<file path="src/rtl/exp_pulse_gen.sv">
// Synthetic detector pulse source: linear rise, exponential decay, baseline.
// Define PULSE_GEN_PILEUP_EN to let triggers pile onto a decaying tail.
module exp_pulse_gen #(
    parameter int DATA_W      = 12,
    parameter int FRAC        = 8,
    parameter int ACC_W       = 21,
    parameter int RISE_LOG2   = 2,
    parameter int DECAY_SHIFT = 4,
    parameter int BASELINE    = 100,
    parameter int TAIL_LEN    = 1024
) (
    input  logic              clk,
    input  logic              reset,
    input  logic              trig_valid,
    input  logic [DATA_W-1:0] trig_amp,
    output logic              trig_ready,
    output logic [DATA_W-1:0] adc_data,
    output logic              pulse_active,
    output logic [15:0]       pulse_cnt
);

    localparam int IW     = ACC_W - FRAC;
    localparam int RC_W   = (RISE_LOG2 > 0) ? RISE_LOG2 : 1;
    localparam int TAIL_W = (TAIL_LEN > 1) ? $clog2(TAIL_LEN) : 1;

    localparam logic [RC_W-1:0]   RISE_LAST = RC_W'((1 << RISE_LOG2) - 1);
    localparam logic [TAIL_W-1:0] TAIL_LAST = TAIL_W'(TAIL_LEN - 1);
    localparam logic [IW:0]       BASE_X    = (IW+1)'(BASELINE);
    localparam logic [IW:0]       DATA_MAX  = (IW+1)'((1 << DATA_W) - 1);

    typedef enum logic [1:0] {
        IDLE  = 2'd0,
        RISE  = 2'd1,
        DECAY = 2'd2
    } state_t;

    state_t            state;
    logic [ACC_W-1:0]  acc;
    logic [ACC_W-1:0]  step;
    logic [RC_W-1:0]   rise_cnt;
    logic [TAIL_W-1:0] tail_cnt;

    logic [ACC_W-1:0]  amp_fx;
    logic [ACC_W-1:0]  acc_dec;
    logic [IW:0]       out_sum;
    logic [DATA_W-1:0] adc_next;
    logic              accept;
    logic              tail_done;

    function automatic logic [ACC_W-1:0] sat_add(
        input logic [ACC_W-1:0] a,
        input logic [ACC_W-1:0] b
    );
        logic [ACC_W:0] s;
        s = {1'b0, a} + {1'b0, b};
        return s[ACC_W] ? '1 : s[ACC_W-1:0];
    endfunction

`ifdef PULSE_GEN_PILEUP_EN
    assign trig_ready = (state == IDLE) || (state == DECAY);
`else
    assign trig_ready = (state == IDLE);
`endif

    assign accept    = trig_valid && trig_ready;
    assign amp_fx    = ACC_W'({trig_amp, {FRAC{1'b0}}});
    assign acc_dec   = acc - (acc >> DECAY_SHIFT);
    assign tail_done = (acc_dec[ACC_W-1:FRAC] == '0) || (tail_cnt == TAIL_LAST);

    // Integer part plus pedestal, clipped to the ADC full scale
    assign out_sum  = {1'b0, acc[ACC_W-1:FRAC]} + BASE_X;
    assign adc_next = (out_sum > DATA_MAX) ? '1 : out_sum[DATA_W-1:0];

    always_ff @(posedge clk or negedge reset) begin
        if (!reset) begin
            state        <= IDLE;
            acc          <= '0;
            step         <= '0;
            rise_cnt     <= '0;
            tail_cnt     <= '0;
            adc_data     <= DATA_W'(BASELINE);
            pulse_active <= 1'b0;
            pulse_cnt    <= '0;
        end else begin
            adc_data     <= adc_next;
            pulse_active <= (state != IDLE);
            if (accept)
                pulse_cnt <= pulse_cnt + 16'd1;
            unique case (state)
                IDLE: begin
                    acc <= '0;
                    if (accept) begin
                        step     <= amp_fx >> RISE_LOG2;
                        rise_cnt <= '0;
                        state    <= RISE;
                    end
                end
                RISE: begin
                    acc      <= sat_add(acc, step);
                    rise_cnt <= rise_cnt + RC_W'(1);
                    if (rise_cnt == RISE_LAST) begin
                        tail_cnt <= '0;
                        state    <= DECAY;
                    end
                end
                DECAY: begin
                    tail_cnt <= tail_cnt + TAIL_W'(1);
`ifdef PULSE_GEN_PILEUP_EN
                    // A new hit lands on the tail and wins over the exit test
                    if (accept) begin
                        acc      <= sat_add(acc_dec, amp_fx);
                        tail_cnt <= '0;
                    end else
`endif
                    if (tail_done) begin
                        acc   <= '0;
                        state <= IDLE;
                    end else begin
                        acc <= acc_dec;
                    end
                end
                default: begin
                    acc   <= '0;
                    state <= IDLE;
                end
            endcase
        end
    end

endmodule

</file>
<file path="config.mk">
export PLATFORM = ihp-sg13g2
export DESIGN_NAME = exp_pulse_gen
export DESIGN_NICKNAME = d
export VERILOG_FILES = /design/src/rtl/exp_pulse_gen.sv
export SDC_FILE = /design/constraint.sdc
export NUM_CORES = 1
export LEC_CHECK = 0
export BUFFER_PORTS_ARGS = -buffer_cell sg13g2_buf_4
export CAP_MARGIN = 20
export CORE_ASPECT_RATIO = 2
export CORE_MARGIN = 25
export CORE_UTILIZATION = 51
export DETAILED_ROUTE_END_ITERATION = 8
export GPL_ROUTABILITY_DRIVEN = 0
export PLACE_DENSITY = 0.79
export SETUP_SLACK_MARGIN = 0.4
export SYNTH_ARGS = -nofsm -noshare
export SYNTH_HDL_FRONTEND = slang
export SYNTH_SLANG_ARGS = --single-unit
</file>
<file path="constraint.sdc">
create_clock -name clk -period 2.34 [get_ports clk]
set_clock_uncertainty 0.15 [all_clocks]
set_input_delay 0 -clock clk [delete_from_list [all_inputs] [get_ports clk]]
set_output_delay 0 -clock clk [all_outputs]
set_load 0.05 [all_outputs]
</file>
<file path="ihp-sg13g2_excerpts/config.mk">
# Some lines of ihp-sg13g2/config.mk
# The design's config.mk overrides what is set with ?=.
export DONT_USE_CELLS += \
sg13g2_lgcp_1 \
sg13g2_sighold \
sg13g2_slgcp_1 \
sg13g2_dfrbp_2
export IO_PLACER_V ?= Metal2
export IO_PLACER_H ?= Metal3
export MIN_ROUTING_LAYER    ?= Metal2
export MAX_ROUTING_LAYER    ?= Metal5
</file>
<file path="ihp-sg13g2_excerpts/tech.lef">
# Some lines of ihp-sg13g2/lef/sg13g2_tech.lef
LAYER Metal1
  TYPE ROUTING ;
  DIRECTION HORIZONTAL ;
  PITCH 0.42 ;
  WIDTH 0.16 ;
END Metal1
LAYER Metal2
  TYPE ROUTING ;
  DIRECTION VERTICAL ;
  PITCH 0.48 ;
  WIDTH 0.20 ;
END Metal2
LAYER Metal3
  TYPE ROUTING ;
  DIRECTION HORIZONTAL ;
  PITCH 0.42 ;
  WIDTH 0.20 ;
END Metal3
LAYER Metal4
  TYPE ROUTING ;
  DIRECTION VERTICAL ;
  PITCH 0.48 ;
  WIDTH 0.20 ;
END Metal4
LAYER Metal5
  TYPE ROUTING ;
  DIRECTION HORIZONTAL ;
  PITCH 0.42 ;
  WIDTH 0.20 ;
END Metal5
# Some lines of ihp-sg13g2/lef/sg13g2_stdcell.lef
SITE CoreSite
  CLASS CORE ;
  SIZE 0.48 BY 3.78 ;
END CoreSite
</file>
<file path="ihp-sg13g2_excerpts/setRC.tcl">
# Some lines of ihp-sg13g2/setRC.tcl
# kohm/um and pF/um, for estimates until the routed wires are extracted.
set_layer_rc -layer Metal2 -resistance 2.53519E-03 -capacitance 1.69121E-04
set_layer_rc -layer Metal3 -resistance 1.54329E-03 -capacitance 1.82832E-04
set_layer_rc -layer Metal4 -resistance 6.31424E-04 -capacitance 1.66454E-04
set_layer_rc -layer Metal5 -resistance 6.84051E-04 -capacitance 8.57431E-05
set_wire_rc -signal -resistance 2.07259E-03 -capacitance 1.73072E-04
set_wire_rc -clock -resistance 2.48603E-03 -capacitance 1.44812E-04
</file>
<file path="ihp-sg13g2_excerpts/cells.lib">
/* Parts of the Liberty data used for synthesis and timing (excerpt, values as in the source).
   Cells: for some kinds of gate, the type with the most total area after synthesis (run 1). It also
   covers part of the worst setup path after synthesis (run 1). Delay tables are given for some arcs
   of that path, cut to the rows and columns near its slews and loads. Where several tables fit an
   arc's edges, the slowest sets its delay; tables that set no delay on this path are left out. The
   other tables are samples, cut to their first index points. Other cells, attributes and tables are
   omitted. */
/* ihp-sg13g2/lib/sg13g2_stdcell_typ_1p20V_25C.lib */
library (sg13g2_stdcell_typ_1p20V_25C) {
  delay_model : table_lookup;
  capacitive_load_unit (1,pf);
  leakage_power_unit : "1pW";
  time_unit : "1ns";
  voltage_unit : "1V";
  nom_temperature : 25;
  nom_voltage : 1.2;
  operating_conditions (sg13g2_stdcell_typ_1p20V_25C) {
    process : 1;
    temperature : 25;
    voltage : 1.2;
  }
  lu_table_template (TIMING_DELAY_7x7ds1) {
    variable_1 : input_net_transition;
    variable_2 : total_output_net_capacitance;
  }
  power_lut_template (passive_POWER_7x1ds1) {
    variable_1 : input_transition_time;
  }
  cell (sg13g2_a221oi_1) {
    area : 14.5152;
    pin (Y) {
      direction : "output";
      function : "!((A1*A2)+(B1*B2)+C1)";
      max_capacitance : 0.3;
      timing () {
        related_pin : "B1";
        timing_sense : negative_unate;
        timing_type : combinational;
        when : "(A1 * !A2 * B2 * !C1)";
        cell_rise (TIMING_DELAY_7x7ds1) {
          index_1 ("0.0186, 0.0966, 0.174");
          index_2 ("0.001, 0.0234");
          values ( \
            "0.0954356, 0.296232", \
            "0.122105, 0.32595", \
            "0.141586, 0.351917" \
          );
        }
      }
    }
    pin (A1) {
      direction : "input";
      capacitance : 0.00296655;
      rise_capacitance : 0.00294125;
      fall_capacitance : 0.00299185;
    }
    pin (A2) {
      direction : "input";
      capacitance : 0.00300247;
      rise_capacitance : 0.00305076;
      fall_capacitance : 0.00295419;
    }
    pin (B1) {
      direction : "input";
      capacitance : 0.00292453;
      rise_capacitance : 0.00291621;
      fall_capacitance : 0.00293285;
    }
    pin (B2) {
      direction : "input";
      capacitance : 0.00302059;
      rise_capacitance : 0.00308525;
      fall_capacitance : 0.00295594;
    }
    pin (C1) {
      direction : "input";
      capacitance : 0.0028559;
      rise_capacitance : 0.00293337;
      fall_capacitance : 0.00277843;
    }
  }
  cell (sg13g2_buf_4) {
    area : 14.5152;
    pin (X) {
      direction : "output";
      function : "A";
      max_capacitance : 1.2;
      timing () {
        related_pin : "A";
        timing_sense : positive_unate;
        timing_type : combinational;
        cell_rise (TIMING_DELAY_7x7ds1) {
          index_1 ("0.0186, 0.0966, 0.174, 0.3294");
          index_2 ("0.001, 0.0936");
          values ( \
            "0.0708627, 0.146472", \
            "0.112562, 0.189354", \
            "0.142069, 0.221334", \
            "0.186016, 0.270647" \
          );
        }
      }
    }
    pin (A) {
      direction : "input";
      capacitance : 0.00370215;
      rise_capacitance : 0.0038592;
      fall_capacitance : 0.00354511;
    }
  }
  cell (sg13g2_dfrbpq_1) {
    area : 48.9888;
    cell_leakage_power : 510.516;
    pin (Q) {
      direction : "output";
      function : "IQ";
      max_capacitance : 0.3;
    }
    pin (CLK) {
      direction : "input";
      capacitance : 0.00276968;
      rise_capacitance : 0.00296935;
      fall_capacitance : 0.00253673;
      internal_power () {
        rise_power (passive_POWER_7x1ds1) {
          index_1 ("0.0186, 0.0966");
          values ( \
            "0.0110468, 0.0106605" \
          );
        }
      }
    }
    pin (D) {
      direction : "input";
      capacitance : 0.00141962;
      rise_capacitance : 0.00140953;
      fall_capacitance : 0.00142972;
    }
    pin (RESET_B) {
      direction : "input";
      capacitance : 0.00508666;
      rise_capacitance : 0.00509659;
      fall_capacitance : 0.00507838;
    }
    ff (IQ,IQN) {
      clear : "RESET_B'";
      clocked_on : "CLK";
      next_state : "D";
    }
  }
  cell (sg13g2_mux2_1) {
    area : 18.144;
    pin (X) {
      direction : "output";
      function : "(!S*A0)+(S*A1)";
      max_capacitance : 0.3;
      timing () {
        related_pin : "S";
        timing_sense : negative_unate;
        timing_type : combinational;
        when : "(A0 * !A1)";
        cell_fall (TIMING_DELAY_7x7ds1) {
          index_1 ("0.0186, 0.0966");
          index_2 ("0.001, 0.0234");
          values ( \
            "0.138607, 0.204684", \
            "0.171992, 0.237997" \
          );
        }
      }
    }
    pin (A0) {
      direction : "input";
      capacitance : 0.00278055;
      rise_capacitance : 0.00282301;
      fall_capacitance : 0.00273808;
    }
    pin (A1) {
      direction : "input";
      capacitance : 0.00288461;
      rise_capacitance : 0.0029269;
      fall_capacitance : 0.00284232;
    }
    pin (S) {
      direction : "input";
      capacitance : 0.00505031;
      rise_capacitance : 0.00509659;
      fall_capacitance : 0.00500403;
    }
  }
  cell (sg13g2_nand2_1) {
    area : 7.2576;
    cell_leakage_power : 81.2456;
    pin (Y) {
      direction : "output";
      function : "!(A*B)";
      max_capacitance : 0.3;
    }
    pin (A) {
      direction : "input";
      capacitance : 0.00288593;
      rise_capacitance : 0.00292764;
      fall_capacitance : 0.00284422;
    }
    pin (B) {
      direction : "input";
      capacitance : 0.00297812;
      rise_capacitance : 0.00309603;
      fall_capacitance : 0.0028602;
    }
  }
  cell (sg13g2_nor2_1) {
    area : 7.2576;
    cell_leakage_power : 82.9235;
    pin (Y) {
      direction : "output";
      function : "!(A+B)";
      max_capacitance : 0.3;
    }
    pin (A) {
      direction : "input";
      capacitance : 0.00304068;
      rise_capacitance : 0.00301218;
      fall_capacitance : 0.00306918;
    }
    pin (B) {
      direction : "input";
      capacitance : 0.00291906;
      rise_capacitance : 0.00299277;
      fall_capacitance : 0.00284534;
    }
  }
  cell (sg13g2_o21ai_1) {
    area : 9.072;
    cell_leakage_power : 126.64;
    pin (Y) {
      direction : "output";
      function : "!((A1+A2)*B1)";
      max_capacitance : 0.3;
    }
    pin (A1) {
      direction : "input";
      capacitance : 0.00337155;
      rise_capacitance : 0.00346418;
      fall_capacitance : 0.00327892;
    }
    pin (A2) {
      direction : "input";
      capacitance : 0.0033406;
      rise_capacitance : 0.00352754;
      fall_capacitance : 0.00315366;
    }
    pin (B1) {
      direction : "input";
      capacitance : 0.00320963;
      rise_capacitance : 0.00329962;
      fall_capacitance : 0.00311964;
    }
  }
  cell (sg13g2_or4_1) {
    area : 14.5152;
    pin (X) {
      direction : "output";
      function : "(A+B+C+D)";
      max_capacitance : 0.3;
      timing () {
        related_pin : "D";
        timing_sense : positive_unate;
        timing_type : combinational;
        cell_fall (TIMING_DELAY_7x7ds1) {
          index_1 ("0.0186, 0.0966, 0.174");
          index_2 ("0.001, 0.0234");
          values ( \
            "0.140717, 0.227439", \
            "0.166576, 0.253652", \
            "0.190548, 0.278023" \
          );
        }
      }
    }
    pin (A) {
      direction : "input";
      capacitance : 0.00258785;
      rise_capacitance : 0.00260102;
      fall_capacitance : 0.00257468;
    }
    pin (B) {
      direction : "input";
      capacitance : 0.00249715;
      rise_capacitance : 0.00253225;
      fall_capacitance : 0.00246206;
    }
    pin (C) {
      direction : "input";
      capacitance : 0.00246439;
      rise_capacitance : 0.00251537;
      fall_capacitance : 0.00241342;
    }
    pin (D) {
      direction : "input";
      capacitance : 0.00238229;
      rise_capacitance : 0.00248657;
      fall_capacitance : 0.00227801;
    }
  }
  cell (sg13g2_xnor2_1) {
    area : 14.5152;
    cell_leakage_power : 194.767;
    pin (Y) {
      direction : "output";
      function : "!(A^B)";
      max_capacitance : 0.3;
    }
    pin (A) {
      direction : "input";
      capacitance : 0.00562179;
      rise_capacitance : 0.00565498;
      fall_capacitance : 0.0055886;
    }
    pin (B) {
      direction : "input";
      capacitance : 0.00508831;
      rise_capacitance : 0.00510961;
      fall_capacitance : 0.00506701;
    }
  }
}
</file>
# == The excerpt's cells in the synthesized netlist (run 1) ==
# synth_cell_usage
lib_cell,n,total_area_um2
dfrbpq_1,76,3723.1
xnor2_1,45,653.2
o21ai_1,55,499.0
nand2_1,58,420.9
nor2_1,53,384.7
mux2_1,16,290.3
a221oi_1,11,159.7
buf_4,3,43.5
or4_1,3,43.5
other types (29),320,3265.6
all cells,640,9483.5

# == Slew, load and delay along the worst setup path after synthesis (run 1) ==
# OpenSTA, ideal clock, no wires.
# synth_path_start
path_kind,register -> register
launch_clk_at_ns,0.0000
# synth_arcs
lib_cell,arc,edges,input_transition_ns,fanout,load_pF,cell_delay_ns,out_arrival_ns
dfrbpq_1,CLK->Q,rise->rise,0.0000,2,0.0110,0.1764,0.1764
buf_8,A->X,rise->rise,0.0555,10,0.0313,0.0857,0.2620
inv_1,A->Y,rise->fall,0.0306,4,0.0140,0.0555,0.3175
and4_1,B->X,fall->fall,0.0500,3,0.0086,0.1039,0.4214
or3_1,A->X,fall->fall,0.0408,1,0.0030,0.1472,0.5686
a221oi_1,A2->Y,fall->rise,0.0345,1,0.0039,0.1503,0.7189
buf_4,A->X,rise->rise,0.1184,8,0.0256,0.1414,0.8603
mux2_1,S->X,rise->fall,0.0462,2,0.0058,0.1647,1.0250
a221oi_1,B1->Y,fall->rise,0.0438,1,0.0031,0.1232,1.1481
nand4_1,D->Y,rise->fall,0.1106,1,0.0023,0.1224,1.2705
or4_1,D->X,fall->fall,0.0738,1,0.0036,0.1689,1.4394
buf_4,A->X,fall->fall,0.0439,6,0.0339,0.0975,1.5369
buf_16,A->X,fall->fall,0.0410,10,0.0290,0.0788,1.6157
nand4_1,C->Y,fall->rise,0.0222,1,0.0031,0.0411,1.6568
nand4_1,C->Y,rise->fall,0.0445,1,0.0014,0.0911,1.7479
# synth_path_end
arrival_ns,1.7479
t_required_ns,2.0568
setup_slack_ns,0.3088

==> results of run 1 <==
-- through the flow --
stage	area, sq um	setup slack, ns	std cells
after floorplan	9490	0.354	640
after global placement	10100	0.0929	715
after detailed placement	10100	0.0127	715
after CTS	11700	0.181	805
after global routing	11900	-0.0179	824
final	11900	0.0946	824
-- final cells by class --
cell class                      instances  area, sq um
Timing Repair Buffer                  197         2050
Fill cell                             857         6130
Inverter                               31          172
Clock buffer                           26          815
Clock inverter                          4         21.8
Sequential cell                        76         3750
Multi-Input combinational cell        490         5110
-- worst max path at each step --
stage,end,slack (ns),from
6_report,acc[4],0.09,acc[6]
3_3_place_gp,acc[1],0.09,acc[12]
5_1_grt,acc[4],-0.02,acc[8]
4_1_cts,acc[2],0.18,acc[6]
3_5_place_dp,acc[4],0.01,acc[4]
2_1_floorplan,acc[4],0.35,acc[10]
-- cells in the final DEF (no fill, tap or decap), types with 14 or more instances in the layout --
| cell type | n |
|---|---|
| nor2b_1 | 19 |
| nand4_1 | 22 |
| nand3_1 | 39 |
| dfrbpq_1 | 63 |
| nor2_1 | 49 |
| o21ai_1 | 55 |
| buf_4 | 49 |
| a21oi_1 | 36 |
| xor2_1 | 14 |
| a21o_1 | 16 |
| and2_1 | 16 |
| nand2_1 | 58 |
| dlygate4sd3_1 | 18 |
| mux2_1 | 16 |
| xnor2_1 | 45 |
| buf_16 | 16 |
| nand2b_1 | 22 |
| buf_1 | 121 |
| inv_1 | 33 |
-- routing by layer --
| metal | GRT usage | vias up | wire length, microns |
|---|---|---|---|
| Metal1 | - | 2624 | - |
| Metal2 | 0.236 | 2521 | 11300 |
| Metal3 | 0.0960 | 375 | 7510 |
| Metal4 | 0.0165 | 6 | 2910 |
| Metal5 | 0 | - | 19 |
-- kinds of logic (layout without fill, tap and decap cells) --
group / after synthesis / count (layout) / synth area share
AO/OA/AOI/OAI: 129 / 129 / 0.138
XOR/XNOR: 59 / 59 / 0.0903
buffers and inverters: 74 / 258 / 0.0758
flip-flops: 76 / 76 / 0.393
multiplexers: 16 / 16 / 0.0306
AND/OR/NAND/NOR: 286 / 286 / 0.273
-- state kept, by name (all words and copies together) (netlist names) --
signal,flops
pulse_active,1
state,2
acc,21
step,12
pulse_cnt,16
rise_cnt,2
tail_cnt,10
adc_data,12
-- report_power, final --
group	switching (W)	internal, W
clock	0.000469	0.00107
sequential	0.000305	0.00241
combinational	0.00237	0.00189
-- repair_timing --
action | 4_1_cts | 5_1_grt
endpoints found under the setup margin | 30 | 32
setup buffers | 42 | 19
pin swaps | 31 | 42
resized for setup | 33 | 12
hold buffers | 18 | 0
hold endpoints to repair | 43 | 0
-- critical path: stages, from the launching register on --
cell,delay (ns)
dfrbpq_2,0.21
nand2b_2,0.11
buf_8,0.08
nand4_1,0.18
nor3_2,0.13
a221oi_1,0.11
buf_2,0.15
buf_1,0.09
a21oi_2,0.06
nand3_1,0.10
xnor2_1,0.15
or4_1,0.32
buf_8,0.12
nand4_1,0.04
nand4_1,0.11
==> results.py, run 1 <==
metrics = {
    "timing": {
        "slew_viol_final": 0,
        "slew_headroom": 0.875,
        "grt_setup_unrepaired": "true",
        "tightestPinTransition_ns": 0.314,
        "whs_ns": 0.125,
        "fmaxAchievable_mhz": 445,
        "fin_setup_tns_ns": 0,
        "setup_viol": 0,
        "drv_fanout": 1,
        "finalCriticalPeriod_ns": 2.25,
        "min_period_over_period": 0.960,
        "hold_viol": 0,
    },
    "worst_setup_path": {
        "r2r_slack_ns": 0.09,
        "r2r-end": "acc[4]",
        "reg2reg_depth": 14,
        "path_max_fanout": 8,
        "reg2reg_from": "acc[6]",
        "crit_path_start_kind": "flop",
        "endpoint_kind": "flop",
        "crit_type": "reg2reg",
        "critical_path_required_ns": 2.35,
        "worstPathArrival_ns": 2.26,
    },
    "clocking": {
        "cts.sinks": 76,
        "clock_path_buffers": 2,
        "htree_num_levels": 4,
        "cts_inserted_buffers": 17,
        "root_buffer": "buf_8",
        "cts_tree": "done",
        "clock_latency_ns": 0.30,
        "clkTransAtPathRegs_ns": 0.03,
    },
    "routing": {
        "antenna_left": 0,
        "via_per_inst": 6.71,
        "vias": 5526,
        "wl_mm": 21.7,
        "post_drt_wl_per_cell_microns": 26.4,
        "drt-pass1-iter-count": 4,
        "drt_iter0_markers": 501,
        "drc_errors": 0,
    },
    "global_route": {
        "grt_usage": 0.0822,
        "antenna_found_initial": 0,
        "grt_overflow_total": 0,
        "grt_max_degree": 17,
        "grt_pass1_wl_mm": 32.9,
        "grt_pass1_vias": 4955,
    },
    "placed_design": {
        "dp_hpwl_mm": 15.6,
        "portBuffers": 44,
    },
    "finish": {
        "syn2layout_area_growth_pct": 25.7,
        "diodes": 0,
        "final_layout_size_suffix_gt1_frac": 0.147,
        "layout.nets": 828,
        "final_util": 0.660,
    },
    "job": {
        "maxCapViolations": 0,
    },
    "synth": {
        "synth_warnings": 1,
        "synth_area_sq_um": 9480,
        "synth_nets": 655,
        "synth_seq_cells": 76,
        "synth_area_per_cell_sq_um": 14.8,
        "netlist.area_leader.share": 0.393,
        "synth_most_common_cell": "dfrbpq_1",
        "netlist_top_cells_count": "dfrbpq_1 (76), nand2_1 (58), o21ai_1 (55), nor2_1 (53), xnor2_1 (45)",
        "ys_seq_area_frac": 0.393,
        "syn-instance-count": 640,
        "yosysTopAreaCell": "dfrbpq_1",
        "synth-main-ff-cell": "dfrbpq_1",
        "yosysUniqueCellTypes": 38,
        "synth.area.top_cells": "dfrbpq_1 (39%), xnor2_1 (6.9%), o21ai_1 (5.3%)",
    },
    "die": {
        "fp-row-count": 50,
        "io_pins": 45,
        "tap-cell-count": 0,
        "core-area_sq_um": 18100,
        "die_h_microns": 243,
        "start_util": 0.525,
        "dieWidth_microns": 146,
        "die-area_sq_um": 35600,
    },
    "pwr": {
        "power.total_w": 0.00851,
        "leakage_nw": 480,
        "power-per-cell-area_nw_per_um2": 714,
        "ir_drop_uv": 5560,
    },
    "hold_path": {
        "hp-class": "in2reg",
        "hold_end": "step[6]",
        "hold_start": "trig_amp[0]",
        "holdPathStages": 3,
    },
    "outcome": {
        "violations": "max-fanout violations",
        "status": "finished with violations",
    },
}
Power figures use the tool's default switching activity.
==> run 2, diff against run 1 <==
Settings changed: PLACE_DENSITY 0.79 to 0.71.
==> run 2 against run 1 <==
Net effect:
- die area unchanged
- power is 1.6% lower
- critical path depth unchanged
- register-to-register slack got worse by 0.04 ns
- sequential cell count did not move
- combinational power shrank 2%
- first-iteration DRC count is 13% lower
- the flow still finishes with violations (max-fanout violations)
- non-clock buffer count shrank 11
- critical path type unchanged
==> results.py, run 2 (synthesis results as in run 1) <==
metrics = {
    "outcome": {
        "status": "finished with violations",
        "violations": "max-fanout violations",
    },
    "pwr": {
        "power-per-cell-area_nw_per_um2": 707,
        "ir_drop_uv": 7670,
        "leakage_nw": 472,
    },
    "routing": {
        "via_per_inst": 6.49,
        "post_drt_wl_per_cell_microns": 25.7,
        "vias": 5292,
        "wl_mm": 20.9,
        "drc_errors": 0,
        "drt-pass1-iter-count": 4,
        "antenna_left": 0,
        "drt_iter0_markers": 436,
    },
    "timing": {
        "slew_headroom": 0.873,
        "tightestPinTransition_ns": 0.318,
        "setup_viol": 0,
        "hold_viol": 0,
        "finalCriticalPeriod_ns": 2.28,
        "drv_fanout": 1,
        "grt_setup_unrepaired": "true",
        "min_period_over_period": 0.975,
        "fmaxAchievable_mhz": 438,
        "slew_viol_final": 0,
    },
    "clocking": {
        "cts.sinks": 76,
        "clkTransAtPathRegs_ns": 0.03,
        "cts_inserted_buffers": 17,
        "root_buffer": "buf_8",
        "clock_latency_ns": 0.30,
        "clock_path_buffers": 2,
        "htree_num_levels": 4,
        "cts_tree": "done",
    },
    "finish": {
        "largest_reg_flops": 21,
        "final_util": 0.656,
        "layout_commonest_cell": "buf_1",
        "diodes": 0,
        "final_layout_size_suffix_gt1_frac": 0.156,
        "regMostFlops": "acc",
        "syn2layout_area_growth_pct": 24.9,
        "layout.nets": 817,
        "final_cell_mix": "buf_1 (112), dfrbpq_1 (64), nand2_1 (57), o21ai_1 (55), buf_4 (51)",
        "top_regs": "acc: 21 flops, pulse_cnt: 16 flops",
        "final_area_sq_um": 11800,
    },
    "die": {
        "die_h_microns": 243,
        "start_util": 0.525,
        "io_pins": 45,
        "die-area_sq_um": 35600,
        "dieWidth_microns": 146,
        "tap-cell-count": 0,
        "core-area_sq_um": 18100,
        "fp-row-count": 50,
    },
    "global_route": {
        "grt_usage": 0.0810,
        "grt_overflow_total": 0,
        "grt_max_degree": 17,
        "grt_pass1_vias": 4912,
        "antenna_found_initial": 0,
        "grt_pass1_wl_mm": 32.2,
    },
    "worst_setup_path": {
        "worstPathArrival_ns": 2.28,
        "worst_path_largest_cell_delay_ns": 0.29,
        "r2r_slack_ns": 0.06,
        "crit_path_start_kind": "flop",
        "critical_path_required_ns": 2.34,
        "endpoint_kind": "flop",
        "crit_type": "reg2reg",
        "crit_path_frequent_cell": "nand4_1",
        "critPathBufInv": 4,
        "path_max_fanout": 8,
        "crit_slowest_cell": "or4_1",
        "cp_cell_sequence": "nand2b_2 > a221oi_1 > or3_1 > a221oi_1 > buf_2 > buf_1 > buf_1 > nand3b_1 > nand4_1 > nand4_1 > or4_1 > buf_8 > nand3_1 > nand4_1",
        "critical-path-top-delay-family": "simple AND/OR/NAND/NOR gates",
    },
    "placed_design": {
        "dp_hpwl_mm": 16.0,
        "portBuffers": 44,
        "place_area_sq_um": 10100,
    },
    "hold_path": {
        "hp-class": "in2reg",
    },
    "job": {
        "maxCapViolations": 0,
    },
}
==> run 2: changes by cell type in the layout (fill, tap and decap cells not counted), sizes merged <==
cell / previous run / this run
buf: 205 / 197
dlygate4sd3: 18 / 17
==> run 2: power by group <==
part | internal [W] | switching (W) | total (W)
logic | 0.00183 | 0.00234 | 0.00417
registers | 0.00240 | 0.000274 | 0.00268
clock network | 0.00108 | 0.000453 | 0.00153
==> run 2: path summary, 6_finish.rpt <==
check                               to  cells after the start   startpoint
max                             acc[6]                     14       acc[8]
min                            step[6]                      3  trig_amp[0]
max reg2reg                     acc[6]                     14       acc[8]
min reg2reg                tail_cnt[3]                      2  tail_cnt[3]
max in group asynchronous     step[10]                      4        reset
min in group asynchronous      acc[19]                      2        reset
==> run 2: through the flow <==
stage	TNS [ns]	setup WS, ns	total power (W)	hold WS, ns	cells
2_1_floorplan	0	0.354	0.00546	-0.0530	640
3_3_place_gp	0	0.0465	0.00625	0.0460	713
3_5_place_dp	-0.0350	-0.0153	0.00635	0.0451	713
4_1_cts	0	0.146	0.00813	0.110	788
5_1_grt	-0.0845	-0.0442	0.00884	0.118	815
6_report	0	0.0583	0.00838	0.133	815
==> run 2: area by class of cell <==
type / count / area [sq um]
clock buffers: 28 / 829
clock inverters: 4 / 21.8
fillers: 915 / 6210
inverters: 31 / 174
multi-input cells: 490 / 5130
flip-flops and latches: 76 / 3740
repair buffers: 186 / 1950
==> run 2: tightest hold or removal path: cells and delay by family <==
family	cells	cell delay (ns)
multiplexers	1	0.10
buffers and inverters	2	0.44
==> run 2: what timing repair did <==
action                                  CTS  global route
hold buffers                             17             0
endpoints found under the hold margin    38             0
setup buffers                            26            27
pin swaps                                24            37
endpoints found under the setup margin   25            35
resized for setup                        28            18
==> run 2: per-layer routing <==
metal	GRT usage	wire length (microns)	vias to the layer above	share of wire
Metal1	-	-	2594	-
Metal2	0.234	11400	2384	0.54
Metal3	0.0949	7100	311	0.34
Metal4	0.0143	2430	3	0.12
Metal5	0	27	-	0.0013
==> run 3, diff against run 2 <==
Settings changed: RECOVER_POWER set to 100.
==> run 3 against run 2 <==
Net effect:
- the flow still finishes with violations (max-fanout violations)
- final cell count stayed put
- sequential cell count unchanged
- sequential share of layout area increased by 0.73 points
- clock-buffer cell count stayed put
- largest cell class unchanged
- largest power group unchanged
==> results.py, run 3 (synthesis results as in run 1) <==
metrics = {
    "die": {
        "io_pins": 45,
        "die-area_sq_um": 35600,
        "dieWidth_microns": 146,
        "start_util": 0.525,
        "fp-row-count": 50,
        "core-area_sq_um": 18100,
        "die_h_microns": 243,
        "tap-cell-count": 0,
    },
    "worst_setup_path": {
        "crit_path_frequent_cell": "a221oi_1",
        "crit_slowest_cell": "or4_1",
        "cp_cell_sequence": "nand2b_2 > a221oi_1 > or3_1 > a221oi_1 > buf_2 > mux2_1 > a221oi_1 > nand4_1 > or4_1 > buf_8 > nand3_1 > nand4_1",
        "worst_path_largest_cell_delay_ns": 0.29,
        "crit_type": "reg2reg",
        "endpoint_kind": "flop",
        "path_max_fanout": 8,
        "reg2reg_depth": 12,
        "reg2reg_from": "acc[8]",
        "r2r-end": "acc[6]",
        "crit_path_start_kind": "flop",
        "r2r_slack_ns": 0.05,
        "worstPathArrival_ns": 2.29,
        "critical_path_required_ns": 2.34,
    },
    "global_route": {
        "grt_max_degree": 17,
        "grt_pass1_wl_mm": 32.2,
        "grt_usage": 0.0810,
        "antenna_found_initial": 0,
        "grt_pass1_vias": 4912,
        "grt_overflow_total": 0,
    },
    "timing": {
        "tightestPinTransition_ns": 0.387,
        "grt_setup_unrepaired": "true",
        "slew_headroom": 0.846,
        "setup_viol": 0,
        "finalCriticalPeriod_ns": 2.29,
        "drv_fanout": 1,
        "slew_viol_final": 0,
        "fmaxAchievable_mhz": 436,
        "hold_viol": 0,
        "fin_setup_tns_ns": 0,
        "min_period_over_period": 0.979,
    },
    "routing": {
        "drt-pass1-iter-count": 4,
        "post_drt_wl_per_cell_microns": 25.8,
        "drt_iter0_markers": 448,
        "antenna_left": 0,
        "wl_mm": 21.0,
        "vias": 5318,
        "drc_errors": 0,
        "via_per_inst": 6.53,
    },
    "outcome": {
        "status": "finished with violations",
        "violations": "max-fanout violations",
    },
    "clocking": {
        "cts_tree": "done",
        "clkTransAtPathRegs_ns": 0.03,
        "root_buffer": "buf_8",
        "clock_latency_ns": 0.30,
        "cts_inserted_buffers": 17,
        "cts.sinks": 76,
        "htree_num_levels": 4,
        "clock_path_buffers": 2,
    },
    "hold_path": {
        "holdPathStages": 1,
        "hold_start": "pulse_cnt[15]",
        "hold_end": "pulse_cnt[15]",
        "hp-class": "reg2reg",
    },
    "finish": {
        "instances_no_fill": 815,
        "regMostFlops": "acc",
        "largest_reg_flops": 21,
        "layout_commonest_cell": "buf_1",
        "layout.nets": 817,
        "syn2layout_area_growth_pct": 22.0,
        "diodes": 0,
        "top_regs": "acc: 21 flops, pulse_cnt: 16 flops",
        "final_layout_size_suffix_gt1_frac": 0.104,
        "final_cell_mix": "buf_1 (145), dfrbpq_1 (65), nand2_1 (57), o21ai_1 (55), nor2_1 (53)",
    },
    "pwr": {
        "ir_drop_uv": 7720,
        "leakage_nw": 478,
        "power-per-cell-area_nw_per_um2": 714,
    },
    "placed_design": {
        "dp.cells": 713,
        "dp_hpwl_mm": 16.0,
        "portBuffers": 44,
    },
    "job": {
        "maxCapViolations": 0,
    },
}
-- run 3: cell types whose count changed in the layout (fill, tap and decap cells not counted), moves of 2 or more --
cell    previous run  this run
buf_4             51        20
nor2_2             6         1
buf_1            112       145
buf_2             14        12
nor3_2             6         4
nor3_1            10        12
nor2_1            48        53
-- run 3: worst max-delay path by stage --
stage | startpoint | to | slack (ns) | cells after the start
6_report | acc[8] | acc[6] | 0.05 | 12
5_1_grt | acc[11] | acc[6] | -0.05 | 13
4_1_cts | acc[8] | acc[5] | 0.15 | 12
3_5_place_dp | acc[11] | acc[5] | -0.02 | 13
3_3_place_gp | acc[11] | acc[4] | 0.05 | 13
2_1_floorplan | acc[10] | acc[4] | 0.35 | 14
-- run 3: per-layer routing --
| metal | up-vias | wire [microns] | GRT usage |
|---|---|---|---|
| Metal2 | 2425 | 11300 | 0.234 |
| Metal5 | - | 8 | 0 |
| Metal4 | 2 | 2470 | 0.0143 |
| Metal1 | 2594 | - | - |
| Metal3 | 297 | 7190 | 0.0949 |
-- run 3: layout make-up --
class | instances | area (sq um)
Fill cell | 949 | 6480
Multi-Input combinational cell | 490 | 5090
Sequential cell | 76 | 3740
Timing Repair Buffer | 186 | 1720
Clock buffer | 28 | 829
Inverter | 31 | 174
Clock inverter | 4 | 21.8
-- run 3: worst max-delay path: cells and delay by family (launching register included) --
family                 cells  cell delay, ns
DFF                        1            0.20
and+or+nand+nor            6            0.87
muxes                      1            0.19
AOI/OAI and AO/OA          3            0.45
buffers and inverters      2            0.29
-- run 3: power breakdown --
| part | switching [W] | internal (W) |
|---|---|---|
| Combinational | 0.00233 | 0.00172 |
| Sequential | 0.000266 | 0.00240 |
| Clock | 0.000455 | 0.00108 |
| Total | 0.00305 | 0.00520 |
-- run 3: per-stage QoR --
| step | instance area [sq um] | total power, W | worst slack [ns] | hold WS (ns) | util |
|---|---|---|---|---|---|
| 2_1_floorplan | 9490 | 0.00546 | 0.354 | -0.0530 | - |
| 3_3_place_gp | 10100 | 0.00625 | 0.0465 | 0.0460 | 0.562 |
| 3_5_place_dp | 10100 | 0.00635 | -0.0153 | 0.0451 | 0.562 |
| 4_1_cts | 11600 | 0.00813 | 0.146 | 0.110 | 0.641 |
| 5_1_grt | 11600 | 0.00871 | -0.0473 | 0.118 | 0.641 |
| 6_report | 11600 | 0.00826 | 0.0489 | 0.131 | 0.641 |
-- run 3: repair_timing --
item | 4_1_cts | 5_1_grt
setup buffers | 26 | 27
hold buffers | 17 | 0
endpoints found under the setup margin | 25 | 35
pin swaps | 24 | 37
resized for setup | 28 | 18
hold endpoints to repair | 38 | 0
